[config.mk]
export PLATFORM = ihp-sg13g2
export DESIGN_NAME = regfile_write_arbiter
export DESIGN_NICKNAME = d
export VERILOG_FILES = /design/src/rtl/regfile_write_arbiter.sv
export SDC_FILE = /design/constraint.sdc
export NUM_CORES = 1
export LEC_CHECK = 0
export BUFFER_PORTS_ARGS = -buffer_cell sg13g2_buf_4
export CAP_MARGIN = 20
export CELL_PAD_IN_SITES_DETAIL_PLACEMENT = 0
export CELL_PAD_IN_SITES_GLOBAL_PLACEMENT = 2
export CORE_MARGIN = 35
export CORE_UTILIZATION = 28
export DETAILED_ROUTE_END_ITERATION = 10
export GPL_TIMING_DRIVEN = 0
export PLACE_DENSITY_LB_ADDON = 0.1
export SLEW_MARGIN = 15
export SYNTH_ARGS = -nofsm -noshare
export SYNTH_HDL_FRONTEND = slang
export SYNTH_SLANG_ARGS = --single-unit
[constraint.sdc]
create_clock -name clk -period 1.4 [get_ports clk]
set_input_delay 0.21 -clock clk [delete_from_list [all_inputs] [get_ports clk]]
set_output_delay 0.21 -clock clk [all_outputs]
set_load 0.02 [all_outputs]
[src/rtl/regfile_write_arbiter.sv]
// Round-robin arbiter for the single register-file write port.
// Grants at most one valid requester per cycle, registers the granted
// address/data and a one-hot register select, and drops (and counts)
// requests whose destination address is 0 or 15.
module regfile_write_arbiter #(
  parameter int unsigned NREQ   = 3,
  parameter int unsigned DATA_W = 8
) (
  input  logic                   clk,
  input  logic                   rst_n,
  input  logic [NREQ-1:0]        req_valid,
  input  logic [4*NREQ-1:0]      req_addr,
  input  logic [DATA_W*NREQ-1:0] req_data,
  input  logic                   rf_stall,
  output logic [NREQ-1:0]        req_ready,
  output logic                   wr_en,
  output logic [3:0]             wr_addr,
  output logic [13:0]            wr_sel,
  output logic [DATA_W-1:0]      wr_data,
  output logic                   addr_err,
  output logic [7:0]             err_cnt
);

  localparam int unsigned PW = (NREQ > 1) ? $clog2(NREQ) : 1;

  logic [PW-1:0]     ptr;
  logic [PW-1:0]     ptr_nxt;
  logic [PW-1:0]     gnt_idx;
  logic [PW:0]       cand;
  logic              found;
  logic [3:0]        gnt_addr;
  logic [DATA_W-1:0] gnt_data;
  logic              addr_ok;

  logic [3:0]        addr_arr [NREQ];
  logic [DATA_W-1:0] data_arr [NREQ];

  for (genvar g = 0; g < NREQ; g++) begin : g_unpack
    assign addr_arr[g] = req_addr[4*g +: 4];
    assign data_arr[g] = req_data[DATA_W*g +: DATA_W];
  end

  // Round-robin search starting at ptr; the candidate index wraps modulo NREQ
  always_comb begin
    found   = 1'b0;
    gnt_idx = '0;
    cand    = '0;
    for (int unsigned k = 0; k < NREQ; k++) begin
      cand = {1'b0, ptr} + (PW+1)'(k);
      if (cand >= (PW+1)'(NREQ)) begin
        cand = cand - (PW+1)'(NREQ);
      end
      if (!rf_stall && !found && req_valid[cand[PW-1:0]]) begin
        found   = 1'b1;
        gnt_idx = cand[PW-1:0];
      end
    end
  end

  // One-hot ready, granted payload and next pointer value
  always_comb begin
    req_ready = '0;
    for (int unsigned i = 0; i < NREQ; i++) begin
      req_ready[i] = found && (gnt_idx == PW'(i));
    end
    gnt_addr = addr_arr[gnt_idx];
    gnt_data = data_arr[gnt_idx];
    addr_ok  = (gnt_addr != 4'd0) && (gnt_addr != 4'hF);
    ptr_nxt  = (gnt_idx == PW'(NREQ-1)) ? '0 : gnt_idx + PW'(1);
  end

  // Pointer advance, registered write port and error accounting
  always_ff @(posedge clk or negedge rst_n) begin
    if (!rst_n) begin
      ptr      <= '0;
      wr_en    <= 1'b0;
      wr_addr  <= '0;
      wr_sel   <= '0;
      wr_data  <= '0;
      addr_err <= 1'b0;
      err_cnt  <= '0;
    end else begin
      wr_en    <= 1'b0;
      wr_sel   <= '0;
      addr_err <= 1'b0;
      if (found) begin
        ptr <= ptr_nxt;
        if (addr_ok) begin
          wr_en   <= 1'b1;
          wr_addr <= gnt_addr;
          wr_sel  <= 14'd1 << (gnt_addr - 4'd1);
          wr_data <= gnt_data;
        end else begin
          addr_err <= 1'b1;
          if (err_cnt != 8'hFF) begin
            err_cnt <= err_cnt + 8'd1;
          end
        end
      end
    end
  end

endmodule

# Word-level counts from Yosys, hierarchy flattened
# Index checks and enable logic that the tools add are counted.
# W data, S select, Z words.
# totals
ff_bits	38
# classes
eq_ne	4
n_lt_le_gt_ge	7
n_addsub	8
bitwise_logic	2
n_mux	28
shift	1
reduce_logical	16
# ops
operator	n
$mux W14	2
$bmux W8 S2	1
$mux W8	2
$mux W2	7
$shl A1 B4 Y14 const A	1
$mux W1	10
$logic_and A1 B1 Y1	9
$lt A2 B3 Y1 const B	3
$add A8 B1 Y8 const B	1
$bmux W4 S2	1
$mux W4	2
$ne A8 B8 Y1 const B	1
$bmux W1 S2	3
$ge A3 B2 Y1 const B	2
$sub A2 B2 Y2 const B	3
$ne A4 B4 Y1 const B	1
$reduce_bool A4 Y1	1
$sub A4 B1 Y4 const B	1
$add A2 B1 Y3 const B	1
$add A2 B2 Y3 const B	1
$ge A3 B3 Y1 const B	1
$logic_not A1 Y1	3
$not A2 Y3	1
$reduce_and A3 Y1	1
other kinds (7)	7

# Longest topological paths before layout
# depth
word_depth	22
depth_mapped	12
mapped_depth_nobuf	9

# Least setup slack after synthesis
# OpenSTA, ideal clock, no wires.
# synth_path
path_kind	reg2reg
startpoint	reg ptr[1]
endpoint	reg wr_addr[0]
path_slack_ns	-0.066
arrival_time_ns	1.344
stages_incl_launch_ff	13
cell_sequence	dfrbpq_1 nand2b_1 a21o_1 a21o_1 buf_8 inv_8 a22oi_1 and4_1 a22oi_1 buf_4 nand2_2 buf_8 mux2_1
# synth_between
elab_chain_cells	21
# synth_rtl
element	line_no	source
start: declaration	26	logic [PW-1:0] ptr;
start signal: assignment	87	ptr <= ptr_nxt;
parallel branches: the longest is 21 deep, another holds $add A2 B1 Y3	n/a	
end signal: assignment	90	wr_addr <= gnt_addr;
end: declaration	17	output logic [3:0] wr_addr,
# Several ways; the timed one is not identified. The select of a mux whose other input is x is not followed.
# A chain may end at the register's enable or synchronous reset.

# Final worst setup path
# layout_path
startpoint	reg ptr[1]
endpoint	reg wr_data[6]
# layout_between
elab_chain_cells	21
# layout_rtl
element	line_no	source
parallel branches: the longest is 21 deep, another holds $add A2 B1 Y3	n/a	
end signal: assignment	92	wr_data <= gnt_data;
end: declaration	19	output logic [DATA_W-1:0] wr_data,
# Several ways; the timed one is not identified. The select of a mux whose other input is x is not followed.

==> flow_metrics.tcl <==
set metrics [dict create \
    hold_violations 0 \
    cp-endpoint "wr_data[6]" \
    finalSetupViolations 22 \
    pin_count 81 \
    p_per_area_nw_per_um2 576 \
    cpPeakStageDelay_ns 0.19 \
    dieArea_um2 32400 \
    yosys_warnings 1 \
    fmax_mhz 636 \
    antenna_found_initial 0 \
    power.total_uw 3080 \
    dp.cells 280 \
    die_y_um 180 \
    cts_tree "built" \
    die_w_um 180 \
    crit_arrival_ns 1.68 \
    core_area_um2 11600 \
    r2r-end "wr_data[6]" \
    end_kind "flip-flop" \
    r2r_start "ptr[1]" \
    start_util 0.292 \
    min_delay_path_depth 4 \
    cts_made_buffers 9 \
    max-slew-margin-rel 0.832 \
    final.setup.tns_ns -3.16 \
    grt.total_usage 0.0407 \
    highest_layer "Metal4" \
    final_core_util 0.462 \
    fanout_violations 0 \
    crit_chain "nand2b_1 > a21o_1 > a21o_1 > buf_8 > buf_1 > o21ai_1 > nor4_1 > a22oi_1 > buf_4 > nand2_2 > buf_2 > buf_8 > mux2_1" \
    grt_pass1_vias 1817 \
    n_fill_cell 711 \
    violations "negative setup slack" \
    yosysSeqAreaShare 0.551 \
    final_common_cell "buf_4" \
    layout_common_cells "92 x buf_4, 36 x dfrbpq_1, 33 x buf_1" \
    overflow 0 \
    port_buffers 80 \
    tap_cells 0 \
    wirelength_mm 9.62 \
    row_count 28 \
    vias_per_cell 4.95 \
    period_minus_slack_ns 1.57 \
    cp_slowest_cell "dfrbpq_2" \
    fin_crit_sh 1.12 \
    cp.required_ns 1.50 \
    netlist_instances 189 \
    num_antenna_cells 0 \
    area_delta_synth_final_pct 58.2 \
    crit_type "flip-flop to flip-flop" \
    vdd_drop_max_mv 8.96 \
    hp-class "input port to flip-flop" \
    place_congestion 0.553 \
    max_cap_violations 0 \
    htreeDepth 3 \
    dr_total_vias 1595 \
    syn_area_um2 3380 \
    finalMaxSlewViolations 0 \
    metal2Wirelength_mm 5.07 \
    status "finished, violations left" \
    mappedNetlistNets 231 \
    grt_pass1_wl_mm 13.7 \
    final_cell_area_um2 5350 \
    synth_seq_cells 38 \
    skew_ns 0.00628 \
    worstMarginPinSlew_ns 0.421 \
    rr_worst_depth 13 \
    fin_nets 364 \
    clock_latency_ns 0.22 \
    final_antenna_net_count 0 \
    wl_per_cell_um 29.9 \
    synth_area_per_cell_um2 17.9 \
    drive_above_1_share 0.429 \
    dpl.hpwl_mm 7.92 \
    wl_metal3_mm 4.55 \
    grt_max_degree 9 \
    cts_root_buf "buf_4" \
    place_area_um2 4620 \
    clkSlewWorstSetupHoldPaths_ns 0.04 \
    r2r_slack_ns -0.17 \
    wl_metal4_um 6 \
    fin_ws_ns -0.172 \
    p_leak_uw 0.431 \
    drt_iter0_drc 42 \
    critPathLaunchType "flip-flop" \
    cts.sinks 38 \
    grt_setup_unrepaired "yes" \
    critPathMaxFanout 6 \
    stdcell_count 322 \
    firstDrtPassIters 3 \
    worstHoldStart "req_data[1]" \
    clockBufferDepth 2 \
    crit_path_start "ptr[1]" \
    synth_cell_types 28 \
    drc 0 \
]
## flip-flops by register name (all words and copies together) (netlist names)
register / flops
ptr: 2
wr_addr: 4
err_cnt: 8
wr_en: 1
wr_data: 8
wr_sel: 14
addr_err: 1
## layer usage
| metal | GRT usage | vias to the layer above |
|---|---|---|
| Metal2 | 0.0959 | 662 |
| Metal3 | 0.0694 | 2 |
| Metal5 | 0 | - |
| Metal1 | - | 931 |
| Metal4 | 0 | 0 |
## worst max-delay path, delay by kind of cell, from the launching register on
family,cells,cell delay (ns)
compound gates,4,0.45
buf+inv,5,0.48
flops,1,0.19
mux,1,0.12
simple gates,3,0.21
## synthesized netlist by cell type, drive strengths merged
library cell	count	area (um^2)
inv	14	94.3
a21oi	1	9.07
xnor2	1	14.5
nand2b	7	63.5
and4	1	14.5
nand3	5	45.4
nor2	44	319
nor3	13	125
mux2	14	254
or2	2	18.1
a21o	5	63.5
and2	2	18.1
buf	7	105
nand2	8	65.3
dfrbpq	38	1860
o21ai	4	36.3
a22oi	7	75.9
nor4	5	54.4
nor2b	1	9.07
xor2	4	58.1
nand3b	5	63.5
nand4	1	10.9
## how the worst min path moves through the flow
| stage | end | slack (ns) |
|---|---|---|
| after floorplan | addr_err | 0.31 |
| after global placement | err_cnt[4] | 0.28 |
| after detailed placement | err_cnt[5] | 0.29 |
| after CTS | wr_data[3] | 0.27 |
| after global routing | wr_data[3] | 0.26 |
| final | wr_data[1] | 0.28 |
## layout make-up
| cell class | count | area, um^2 | area share |
|---|---|---|---|
| inverter | 14 | 102 | 0.0190 |
| clock inverter | 2 | 10.9 | 0.00204 |
| buffer | 7 | 136 | 0.0254 |
| multi-input combinational | 130 | 1450 | 0.271 |
| timing repair buffer | 122 | 1650 | 0.309 |
| clock buffer | 9 | 131 | 0.0244 |
| sequential | 38 | 1870 | 0.349 |
## report_power, final
group	internal, uW	total (uW)	switching, uW
clock	240	475	235
sequential	1690	1780	87.3
combinational	445	825	379
total	2380	3080	702
## cells by family (layout without fill, tap and decap cells)
group / Yosys count / in the layout / share of synthesized area
compound gates: 17 / 17 / 0.0547
xor+xnor: 5 / 5 / 0.0215
buf+inv: 21 / 154 / 0.0590
flops: 38 / 38 / 0.551
mux: 14 / 14 / 0.0752
simple gates: 94 / 94 / 0.239
## repair_timing
item	in CTS	in global routing
pin swaps	15	17
setup buffers	28	7
hold buffers	0	0
setup endpoints to repair	32	37
gates resized for setup	33	20
endpoints found under the hold margin	0	0
## per-stage QoR
step	hold slack [ns]	worst slack [ns]
2_1_floorplan	0.307	-0.0436
3_3_place_gp	0.283	-0.324
3_5_place_dp	0.286	-0.655
4_1_cts	0.273	-0.188
5_1_grt	0.264	-0.256
6_report	0.283	-0.172
Power figures use the tool's default switching activity.
